--- src/rtl/regfile_port_ctrl.sv ---
// Write-port controller for the 32x32 register file: zero-fill sweep after reset, then core/debug sharing.
// Optional build macro REGCTRL_RR_EN selects round-robin arbitration; otherwise the core always wins.
module regfile_port_ctrl #(
  parameter int          NREGS    = 32,
  parameter int          AW       = 5,
  parameter int          DW       = 32,
  parameter logic [DW-1:0] INIT_VAL = '0
) (
  input  logic          clk,
  input  logic          rst,
  input  logic          init_req,
  input  logic          core_we,
  input  logic [AW-1:0] core_addr,
  input  logic [DW-1:0] core_data,
  output logic          core_stall,
  input  logic          dbg_valid,
  input  logic [AW-1:0] dbg_addr,
  input  logic [DW-1:0] dbg_data,
  output logic          dbg_ready,
  output logic          rf_we,
  output logic [AW-1:0] rf_addr,
  output logic [DW-1:0] rf_wd,
  output logic          init_done,
  output logic [15:0]   conflict_cnt
);

  typedef enum logic {INIT, RUN} state_t;

  localparam logic [AW-1:0] LAST_IDX = AW'(NREGS - 1);

  state_t        state;
  logic [AW-1:0] cnt;
  logic          conflict;
  logic          dbg_wins;
  logic          core_grant;
  logic          dbg_grant;

  assign conflict = (state == RUN) && core_we && dbg_valid;

`ifdef REGCTRL_RR_EN
  logic last_grant;  // 1: core won the previous conflict, 0: debug did

  assign dbg_wins = conflict && last_grant;
`else
  assign dbg_wins = 1'b0;
`endif

  assign core_grant = (state == RUN) && core_we && !dbg_wins;
  assign dbg_grant  = (state == RUN) && dbg_valid && (!core_we || dbg_wins);

  // NOTE: every output gets a default before any branch so no path leaves it unassigned (no latches).
  always_comb begin
    core_stall = 1'b1;
    dbg_ready  = 1'b0;
    rf_we      = 1'b0;
    rf_addr    = core_addr;
    rf_wd      = core_data;
    if (state == INIT) begin
      // The port stays quiet while reset is held; the sweep starts on the first edge after release.
      rf_we   = rst;
      rf_addr = cnt;
      rf_wd   = INIT_VAL;
    end else begin
      core_stall = dbg_wins;
      dbg_ready  = dbg_grant;
      if (dbg_grant) begin
        rf_we   = (dbg_addr != '0);
        rf_addr = dbg_addr;
        rf_wd   = dbg_data;
      end else begin
        rf_we = core_grant && (core_addr != '0);
      end
    end
  end

  // NOTE: sequential state uses non-blocking assignments so every flop samples pre-edge values.
  always_ff @(posedge clk or negedge rst) begin
    if (!rst) begin
      state        <= INIT;
      cnt          <= '0;
      init_done    <= 1'b0;
      conflict_cnt <= '0;
`ifdef REGCTRL_RR_EN
      last_grant   <= 1'b0;
`endif
    end else begin
      case (state)
        INIT: begin
          cnt <= cnt + 1'b1;
          if (cnt == LAST_IDX) begin
            state     <= RUN;
            init_done <= 1'b1;
            cnt       <= '0;
          end
        end
        RUN: begin
          if (conflict && (conflict_cnt != 16'hFFFF)) begin
            conflict_cnt <= conflict_cnt + 16'd1;
          end
`ifdef REGCTRL_RR_EN
          if (conflict) begin
            last_grant <= ~last_grant;
          end
`endif
          if (init_req) begin
            state     <= INIT;
            cnt       <= '0;
            init_done <= 1'b0;
          end
        end
        default: state <= INIT;
      endcase
    end
  end

endmodule

--- config.mk ---
export PLATFORM = asap7
export DESIGN_NAME = regfile_port_ctrl
export DESIGN_NICKNAME = d
export VERILOG_FILES = /design/src/rtl/regfile_port_ctrl.sv
export SDC_FILE = /design/constraint.sdc
export NUM_CORES = 1
export LEC_CHECK = 0
export BUFFER_PORTS_ARGS = -buffer_cell BUFx4_ASAP7_75t_R
export CORE_UTILIZATION = 47
export CORNER = BC
export DETAILED_ROUTE_END_ITERATION = 16
export PLACE_DENSITY_LB_ADDON = 0.2
export SYNTH_ARGS = -nofsm -noshare
export SYNTH_HDL_FRONTEND = slang
export SYNTH_SLANG_ARGS = --single-unit
export TNS_END_PERCENT = 50
--- constraint.sdc ---
# times in ps, capacitances in fF
create_clock -name clk -period 630 [get_ports clk]
set_input_delay 0 -clock clk [delete_from_list [all_inputs] [get_ports clk]]
set_output_delay 0 -clock clk [all_outputs]
set_load 1 [all_outputs]
# Yosys cells after proc, flatten, opt, wreduce, memory -nomap -nowiden
# Index checks and enable logic that the tools add are counted.
# word_totals
regBits,23
output_inout_bits,57
elab_cells,39
# op_classes
add_sub_neg,2
eq_ne,4
mux,17
bitwise_logic,1
n_reduce_logical,11
# op_table
cell,n
$mux W32,2
$mux W5,4
$add A16 B1 Y16 const B,1
$ne A16 B16 Y1 const B,1
$pmux W5 S2,1
$reduce_bool A5 Y1,2
$mux W1,8
$logic_and A1 B1 Y1,6
$add A5 B1 Y5 const B,1
$eq A5 B5 Y1 const B,1
$pmux W1 S2,2
$reduce_and A2 Y1,2
$ne A2 B1 Y1 const B,1
$ne A2 B2 Y1 const B,1
$logic_not A1 Y1,1
$not A1 Y1,1

# Depth between registers and ports, before layout
# Gate-level depths: netlist (run 1).
# logic_depth
word_depth,4
ltp_mapped,7
ltp_nobuf,5

# Worst setup path after synthesis (run 1)
# Ideal clock, no wire load.
# synth_path
path_kind,register -> register
start,reg conflict_cnt[1]
end,reg conflict_cnt[9]
setup_time_ps,14.7
arrival_ps,198.6
required_ps,615.3
path_slack_ps,416.8
stages_incl_launch_ff,6
n_path_buf,0
period_less_slack_ps,213.2
path_cell_list,DFFASRHQNx1 > OR5x1 > OR5x1 > OR2x2 > OR3x1 > XNOR2x2
# synth_via
elab_chain_len,3
word_cells_on_any_way,4
classes_between,add/sub: 1; eq/ne: 1; reduce/logical: 2
# synth_lines
element,line_no,rtl
"start, declared",24,output logic [15:0] conflict_cnt
"start signal, assigned",98,conflict_cnt <= conflict_cnt + 16'd1;
"parallel branches: the longest is 3 deep, another holds $add A16 B1 Y16",--,
# Parallel ways; which one is timed is not known.
# A chain may end at the register's enable or synchronous reset.

# Worst setup path in the final report (run 1)
# layout_path
start,reg state
end,out rf_we
# layout_via
elab_chain_len,4
word_cells_on_any_way,6
classes_between,mux: 2; reduce/logical: 4
# layout_lines
element,line_no,rtl
"start, declared",31,state_t state;
"start signal, assigned",79,state <= INIT;
"start signal, assigned",91,state <= RUN;
"start signal, assigned",106,state <= INIT;
"$logic_and A1 B1 Y1, on equally long branches","48, 49",
"$logic_and A1 B1 Y1, on equally long branches","71, 49",
$mux W1,66,if (dbg_grant) begin
$mux W1 *,58,if (state == INIT) begin
"end, declared",20,"output logic rf_we,"
# Every way passes the cells marked *; elsewhere a longest branch is shown, timed or not.

==> results of run 1 <==
[cells by family after synthesis]
logic type      synth area share, %
flops                          34.3
simple gates                   27.0
other cells                   0.172
compound gates                 22.2
xor+xnor                       7.63
buf+inv                        8.67
[placed cells by master, fill, tap and decap left out]
cell	instances
BUFx4	135
AO21x1	39
AND3x1	32
INVx1	27
DFFASRHQNx1	23
TIEHIx1	23
OR3x1	15
XNOR2x2	11
BUFx2	10
OAI21x1	6
OR5x1	6
OA21x2	5
NOR2x1	5
AO22x1	4
NAND2x1	4
OR4x1	4
AND2x2	3
OA211x2	3
OR2x2	3
NOR3x1	2
AO221x1	1
XNOR2x1	1
INVx4	1
[cell type report]
class                           count  area [µm²]  share of cell area [%]
Clock inverter                      1      0.0875                   0.211
Timing Repair Buffer              142        14.3                    34.5
Multi-Input combinational cell    144        14.4                    34.8
Clock buffer                        3       0.219                   0.528
Tie cell                           23        1.01                    2.43
Sequential cell                    23        8.72                    21.0
Inverter                           27        1.18                    2.85
Tap cell                           52        1.52                    3.66
[repair_timing]
action,CTS,global route
resized for setup,0,0
hold endpoints to repair,29,0
hold buffers,7,0
[how the worst max path moves through the flow]
stage / from / endpoint / slack, ps / cells past startpoint
after global placement: state / rf_we / 266 / 5
final: state / rf_we / 205 / 5
after global routing: state / rf_addr[0] / 201 / 5
after CTS: state / rf_addr[0] / 217 / 5
after floorplan: conflict_cnt[1] / conflict_cnt[9] / 417 / 5
after detailed placement: state / rf_addr[0] / 261 / 5
[registers in the layout, summed over array words and instances, names as in the netlist]
signal / cells
conflict_cnt: 16
init_done: 1
cnt: 5
state: 1
[synth_stat cells, drive strengths merged, types with 4 or more instances]
library cell  count
AND3             32
AO21             39
AO22              4
BUF              14
DFFASRHQN        23
INV              27
NAND2             4
NOR2              5
OA21              5
OAI21             6
OR3              15
OR4               4
OR5               6
XNOR2            12
[per-layer routing]
layer | part of all wire (%) | GRT usage (%)
M5 | 9.1 | 4.89
M7 | 0 | 0
M4 | 14 | 4.36
M6 | 0 | 0
M2 | 32 | 22.9
M3 | 45 | 21.9
[stage by stage]
stage / cell area, µm² / hold slack [ps] / util, % / total power, W / setup WS (ps)
after global routing: 41.5 / 8.72 / 81.0 / 0.000276 / 201
after global placement: 40.6 / 8.86 / 79.4 / 0.000239 / 266
after floorplan: 26.4 / -16.9 / - / 0.000172 / 417
after CTS: 41.5 / 8.97 / 81.0 / 0.000268 / 217
final: 41.5 / 7.17 / 81.0 / 0.000267 / 205
after detailed placement: 40.6 / 8.89 / 79.4 / 0.000241 / 261
[critical path, cell delays in order (launching register included)]
cell and delay [ps]:
DFFASRHQNx1 86, OR3x1 93, INVx1 123, AO221x1 33, OA21x2 16, BUFx4 18
[power by group]
group,switching [W],leakage [nW],internal (W)
Sequential,0.0000200,2.67,0.0000666
Combinational,0.0000529,23.6,0.000102
Clock,0.0000182,0.196,0.00000763
Total,0.0000912,26.5,0.000176
==> impl_metrics.env, run 1 <==
export IMPL_nNetsFinal=443
export IMPL_first_iter_violations=31
export IMPL_gp_congestion=0.565
export IMPL_final_cells=415
export IMPL_antenna_left=0
export IMPL_p_per_area_nw_per_um2=6440
export IMPL_rsz0062_at_grt="false"
export IMPL_clock_path_buffers=2
export IMPL_period_share_pct=67.4
export IMPL_synthArstFlopShare_pct=100
export IMPL_wl_per_cell_um=1.96
export IMPL_syn_avg_cell_area_um2=0.122
export IMPL_drive_above_1_share_pct=47.1
export IMPL_cts_clk_slew_worst_paths_ps=33
export IMPL_die_w_um=9.35
export IMPL_clock_skew_ps=5.09
export IMPL_r2r_setup_slack_ps=331
export IMPL_die_h_um=9.35
export IMPL_synth_top_area_share_pct=34.3
export IMPL_syn_inst=209
export IMPL_placedCellCount=404
export IMPL_antenna_cells=0
export IMPL_vdd_ir_drop_max_mv=1.82
export IMPL_dp_hpwl_um=675
export IMPL_grt_overflow=0
export IMPL_rows=26
export IMPL_synth_top_cell_by_area="DFFASRHQNx1"
export IMPL_ys_ff_latch=23
export IMPL_r2r_start="state"
export IMPL_worstSetupEndpointType="output port"
export IMPL_cts_max_level=1
export IMPL_port_buffers=135
export IMPL_cts_setup_buffers=0
export IMPL_critical_path_class="reg2out"
export IMPL_drc=0
export IMPL_m4_length_um=113
export IMPL_io_pins=136
export IMPL_fmax_mhz=2350
export IMPL_syn_to_final_growth_pct=63.2
export IMPL_yosysSeqAreaShare_pct=34.3
export IMPL_hp_class="in2async"
export IMPL_synthDistinctLibCells=21
export IMPL_power_leakage_nw=26.5
export IMPL_dr_total_vias=2687
export IMPL_m2_length_um=259
export IMPL_grt_total_usage_pct=11.1
export IMPL_clkSinkCount=23
export IMPL_reg2reg_to="state"
export IMPL_grt_max_degree=40
export IMPL_yosys_warnings=1
export IMPL_dr_pass1_iters=2
export IMPL_maxSlewViolCount=0
export IMPL_fin_tns_setup_ps=0
export IMPL_critPathMaxFanout=39
export IMPL_ys_flop_type="DFFASRHQNx1"
export IMPL_wl_m3_um=365
export IMPL_grt_pass1_wl_mm=1.23
export IMPL_max_slew_margin_pct=35.4
export IMPL_hold_viol=0
export IMPL_drv_cap=0
export IMPL_worst_pin_slew_ps=207
export IMPL_clk_latency_ps=38
export IMPL_setup_viol=0
export IMPL_viasPerCell=6.47
export IMPL_critPathArrivalTime_ps=425
export IMPL_root_buffer="BUFx2"
export IMPL_dieArea_um2=87.4
export IMPL_core_area_um2=51.2
export IMPL_r2r_cells=5
export IMPL_cts_tree="built"
export IMPL_layout_min_cycle_time_ps=425
export IMPL_start_util_pct=49.6
export IMPL_synth_area_leaders="DFFASRHQNx1, AO21x1, AND3x1, XNOR2x2, OR3x1"
export IMPL_start_kind="register"
export IMPL_totalWireLength_um=813
export IMPL_status="complete, no violations"
export IMPL_cp_required_ps=630
export IMPL_cts_buffers=3
export IMPL_fillCellCount=298
export IMPL_grt_pass1_vias=2422
export IMPL_syn_cell_area_um2=25.4
No activity file was read; power rests on OpenSTA's default activity.
==> run 2: changes to the inputs <==
Settings changed: CORE_UTILIZATION 47 to 40.
Clock period 630 ps to 370 ps, I/O delays scaled along.
==> run 2 against run 1 <==
  * Power up 69%
  * Via count down 1.5%
  * Routed wire length down 5.5%
  * First-iteration DRC count rose to 3.3 times the previous value
  * Final cell count up 2.2%
  * Combinational power up 68%
==> impl_metrics.env, run 2 (synthesis gave the netlist of run 1 again) <==
export IMPL_status="complete, no violations"
export IMPL_grt_total_usage_pct=9.09
export IMPL_totalWireLength_um=768
export IMPL_clkPwrFrac_pct=9.4
export IMPL_sw_frac_of_total_pct=33.5
export IMPL_worstSetupEndpointType="output port"
export IMPL_dr_total_vias=2647
export IMPL_layout_min_cycle_time_ps=301
export IMPL_maxSlewViolCount=0
export IMPL_die_w_um=9.97
export IMPL_r2r_start="state"
export IMPL_hold_depth=5
export IMPL_largest_reg_flops=16
export IMPL_grt_pass1_wl_mm=1.16
export IMPL_regMostFlops="conflict_cnt"
export IMPL_cp_common_cell="BUFx3"
export IMPL_power_internal_w=0.000300
export IMPL_cp_slowest_cell="DFFASRHQNx1"
export IMPL_drc=0
export IMPL_clock_path_buffers=2
export IMPL_critical_path_class="reg2out"
export IMPL_clock_skew_ps=3.40
export IMPL_antenna_left=0
export IMPL_hp_class="in2reg"
export IMPL_layout_commonest_cell="BUFx4"
export IMPL_viasPerCell=6.24
export IMPL_cts_max_level=1
export IMPL_max_slew_margin_pct=69.1
export IMPL_start_kind="register"
export IMPL_critPathMaxFanout=39
export IMPL_holdPathEnd="cnt[2]"
export IMPL_cts_setup_buffers=0
export IMPL_worst_pin_slew_ps=99.0
export IMPL_vdd_ir_drop_max_mv=3.02
export IMPL_grt_max_degree=40
export IMPL_rows=29
export IMPL_setup_viol=0
export IMPL_dp_hpwl_um=620
export IMPL_p_comb_share_pct=57.9
export IMPL_nNetsFinal=446
export IMPL_r2r_setup_slack_ps=120
export IMPL_dr_pass1_iters=3
export IMPL_io_pins=136
export IMPL_place_ws_ps=113
export IMPL_reg2reg_to="cnt[2]"
export IMPL_first_iter_violations=103
export IMPL_clk_latency_ps=36
export IMPL_cts_tree="built"
export IMPL_critPathArrivalTime_ps=301
export IMPL_core_area_um2=62.2
export IMPL_gp_congestion=0.551
export IMPL_start_util_pct=40.9
export IMPL_cts_clk_slew_worst_paths_ps=28
export IMPL_path_cells="OR3x1 -> BUFx3 -> INVx1 -> BUFx3 -> AO221x1 -> OA21x2 -> BUFx4"
export IMPL_die_h_um=9.97
export IMPL_grt_overflow=0
export IMPL_drv_cap=0
export IMPL_mostFrequentLayoutCells="BUFx4, AO21x1, AND3x1, INVx1"
export IMPL_hold_buffers=7
export IMPL_placedCellCount=413
export IMPL_clkSinkCount=23
export IMPL_cp_required_ps=370
export IMPL_power_leakage_nw=26.8
export IMPL_syn_to_final_growth_pct=64.9
export IMPL_grt_pass1_vias=2380
export IMPL_cts_resized_gates=0
export IMPL_cp_top_family="buffers and inverters"
export IMPL_final_cells=424
export IMPL_finalWorstSetupSlack_ps=69.4
export IMPL_seqPwrFrac_pct=32.8
export IMPL_max_stage_delay_ps=85
export IMPL_path_buf_inv=4
export IMPL_root_buffer="BUFx2"
export IMPL_period_share_pct=81.2
export IMPL_drive_above_1_share_pct=47.5
export IMPL_hold_viol=0
export IMPL_fillCellCount=371
export IMPL_rsz0062_at_grt="false"
export IMPL_p_sw_w=0.000151
export IMPL_fmax_mhz=3330
export IMPL_p_per_area_nw_per_um2=10800
export IMPL_dieArea_um2=99.4
export IMPL_worstHoldStart="init_req"
export IMPL_r2r_cells=4
export IMPL_antenna_cells=0
export IMPL_cts_buffers=3
export IMPL_largestRegisters="conflict_cnt (16), cnt (5)"
export IMPL_wl_per_cell_um=1.81
export IMPL_fin_tns_setup_ps=0
export IMPL_port_buffers=135
## run 2: changes by cell type in the layout (fill, tap and decap cells not counted), sizes merged
cell  delta
BUF      +4
INV      -1
## run 2: layout make-up
class                           count  area [µm²]  area share [%]
Tie cell                           23        1.01            2.40
Inverter                           27        1.18            2.82
Tap cell                           58        1.69            4.04
Multi-Input combinational cell    144        14.4            34.5
Clock buffer                        4       0.292           0.696
Timing Repair Buffer              145        14.6            34.7
Sequential cell                    23        8.72            20.8
## run 2: per-stage QoR
| stage | utilization [%] | total power, W | cell area, µm² | hold slack, ps |
|---|---|---|---|---|
| 2_1_floorplan | - | 0.000293 | 26.4 | -16.9 |
| 4_1_cts | 67.4 | 0.000453 | 41.9 | 9.23 |
| 6_report | 67.4 | 0.000451 | 41.9 | 10.0 |
| 3_5_place_dp | 66.1 | 0.000409 | 41.1 | 8.87 |
| 5_1_grt | 67.4 | 0.000467 | 41.9 | 9.12 |
| 3_3_place_gp | 66.1 | 0.000407 | 41.1 | 8.88 |
## run 2: how the worst max path moves through the flow
stage	start	to	cells after the start
2_1_floorplan	conflict_cnt[1]	conflict_cnt[9]	5
3_3_place_gp	state	rf_we	7
3_5_place_dp	state	rf_we	7
4_1_cts	state	rf_we	7
5_1_grt	state	rf_we	7
6_report	state	rf_we	7
## run 2: layer usage
metal / routed length (µm) / up-vias / track usage (%)
M4: 94 / 86 / 3.82
M2: 257 / 1346 / 19.0
M5: 79 / 0 / 4.11
M6: 0 / 0 / 0
M3: 336 / 199 / 17.7
M7: 0 / - / 0
M1: - / 1016 / -
## run 2: power by group through the flow
stage / logic [W] / clock network, W / registers [W]
floorplan: 0.000151 / 0 / 0.000142
global placement: 0.000258 / 0 / 0.000149
detailed placement: 0.000260 / 0 / 0.000149
CTS: 0.000262 / 0.0000433 / 0.000147
global route: 0.000271 / 0.0000459 / 0.000150
finish: 0.000261 / 0.0000422 / 0.000148
## run 2: worst register-to-register path: stages, from the launching register on
cell and delay, ps:
DFFASRHQNx1 86, INVx1 60, BUFx3 44, OR4x1 40, OAI21x1 7
==> run 3: changes to the inputs <==
Settings changed: CORE_UTILIZATION 40 to 44.
Clock period 370 ps to 280 ps, I/O delays scaled along.
==> run 3 against run 2 <==
  * Via count down 0.30%
  * Count of clock-buffer cells in the layout unchanged
  * Setup slack worse by 17 ps
  * First-iteration DRC count down 53%
  * Die area down 7.3%
  * Critical endpoint is now rf_wd[16]
==> impl_metrics.env, run 3 (synthesis gave the netlist of run 1 again) <==
export IMPL_status="complete, no violations"
export IMPL_fmax_mhz=4400
export IMPL_critPathArrivalTime_ps=227
export IMPL_antenna_left=0
export IMPL_rows=27
export IMPL_clock_skew_ps=3.06
export IMPL_die_w_um=9.60
export IMPL_gp_congestion=0.539
export IMPL_core_area_um2=55.1
export IMPL_start_util_pct=46.1
export IMPL_totalWireLength_um=790
export IMPL_nNetsFinal=446
export IMPL_clk_latency_ps=35
export IMPL_mostFrequentLayoutCells="BUFx4, AO21x1, AND3x1, INVx1"
export IMPL_cts_setup_buffers=0
export IMPL_r2r_setup_slack_ps=54
export IMPL_cts_clk_slew_worst_paths_ps=28
export IMPL_fin_tns_setup_ps=0
export IMPL_vdd_ir_drop_max_mv=2.91
export IMPL_worstSetupEndpointType="output port"
export IMPL_critPathMaxFanout=23
export IMPL_maxSlewViolCount=0
export IMPL_cts_tree="built"
export IMPL_fin_area_um2=41.8
export IMPL_hold_buffers=5
export IMPL_clkSinkCount=23
export IMPL_grt_max_degree=35
export IMPL_largestRegisters="conflict_cnt (16), cnt (5)"
export IMPL_dp_hpwl_um=649
export IMPL_critical_path_class="reg2out"
export IMPL_grt_pass1_vias=2513
export IMPL_place_area_um2=41.1
export IMPL_drv_cap=0
export IMPL_wl_per_cell_um=1.88
export IMPL_r2r_cells=5
export IMPL_hold_ws_ps=10.9
export IMPL_max_stage_delay_ps=55
export IMPL_worstSetupStartpoint="state"
export IMPL_r2r_start="conflict_cnt[0]"
export IMPL_cts_buffers=3
export IMPL_first_iter_violations=48
export IMPL_hold_viol=0
export IMPL_regMostFlops="conflict_cnt"
export IMPL_drive_above_1_share_pct=47.5
export IMPL_syn_to_final_growth_pct=64.7
export IMPL_root_buffer="BUFx2"
export IMPL_path_cells="INVx1 -> BUFx6f -> AND3x1 -> AO21x1 -> BUFx4"
export IMPL_hp_class="in2reg"
export IMPL_dr_pass1_iters=3
export IMPL_grt_pass1_wl_mm=1.18
export IMPL_clock_path_buffers=2
export IMPL_largest_reg_flops=16
export IMPL_p_per_area_nw_per_um2=14300
export IMPL_grt_total_usage_pct=10.1
export IMPL_cts_max_level=1
export IMPL_power_leakage_nw=27.0
export IMPL_cp_slowest_cell="DFFASRHQNx1"
export IMPL_dr_total_vias=2639
export IMPL_cts_resized_gates=0
export IMPL_setup_viol=0
export IMPL_drc=0
export IMPL_reg2reg_to="conflict_cnt[12]"
export IMPL_start_kind="register"
export IMPL_cp_required_ps=280
export IMPL_layout_min_cycle_time_ps=227
export IMPL_antenna_cells=0
export IMPL_max_slew_margin_pct=70.1
export IMPL_die_h_um=9.60
export IMPL_io_pins=136
export IMPL_viasPerCell=6.28
export IMPL_period_share_pct=81.2
export IMPL_layout_commonest_cell="BUFx4"
export IMPL_rsz0062_at_grt="false"
export IMPL_port_buffers=135
export IMPL_grt_overflow=0
export IMPL_worst_pin_slew_ps=95.6
export IMPL_dieArea_um2=92.1
export IMPL_endpoint="rf_wd[16]"
-- run 3: cell count changes in the layout (fill, tap and decap cells not counted) --
cell and change:
BUFx2 -1, BUFx6f +1
-- run 3: worst min-delay path by stage --
stage | cells after the start | startpoint | slack, ps | endpoint
after floorplan | 0 | rst | -17 | cnt[0]
after global placement | 1 | rst | 9 | conflict_cnt[3]
after detailed placement | 1 | rst | 9 | conflict_cnt[3]
after CTS | 3 | rst | 0.2 | conflict_cnt[3]
after global routing | 5 | init_req | 10 | cnt[2]
final | 5 | init_req | 11 | cnt[2]
-- run 3: worst max-delay path, delay by kind of cell, from the launching register on --
family | cells | cell delay [ps]
flops | 1 | 55
compound gates | 1 | 12
buf+inv | 3 | 99
simple gates | 1 | 21
-- run 3: power by group --
part	internal [W]	switching [W]	leakage [nW]
clock	0.0000192	0.0000359	0.174
combinational	0.000227	0.000124	24.1
sequential	0.000150	0.0000407	2.67
total	0.000396	0.000200	27.0
-- run 3: per-layer routing --
layer | wire length, µm | vias to the layer above | track usage (%)
M7 | 0 | - | 0
M3 | 350 | 215 | 19.4
M6 | 0 | 0 | 0
M2 | 248 | 1325 | 22.1
M1 | - | 1017 | -
M5 | 72 | 0 | 3.72
M4 | 119 | 82 | 4.47
-- run 3: layout make-up --
cell class / instances / area (µm²)
tap: 54 / 1.57
inverter: 27 / 1.18
multi-input combinational: 144 / 14.4
sequential: 23 / 8.72
timing repair buffer: 145 / 14.6
fill: 312 / 13.3
clock buffer: 4 / 0.292
tie: 23 / 1.01
-- run 3: metrics by stage --
step	setup WS [ps]	total power [W]	util, %	std cells
floorplan	66.8	0.000387	-	231
global placement	62.6	0.000539	74.6	410
detailed placement	60.0	0.000544	74.6	410
CTS	53.7	0.000599	75.8	419
global route	44.1	0.000617	75.9	420
finish	52.6	0.000597	75.9	420
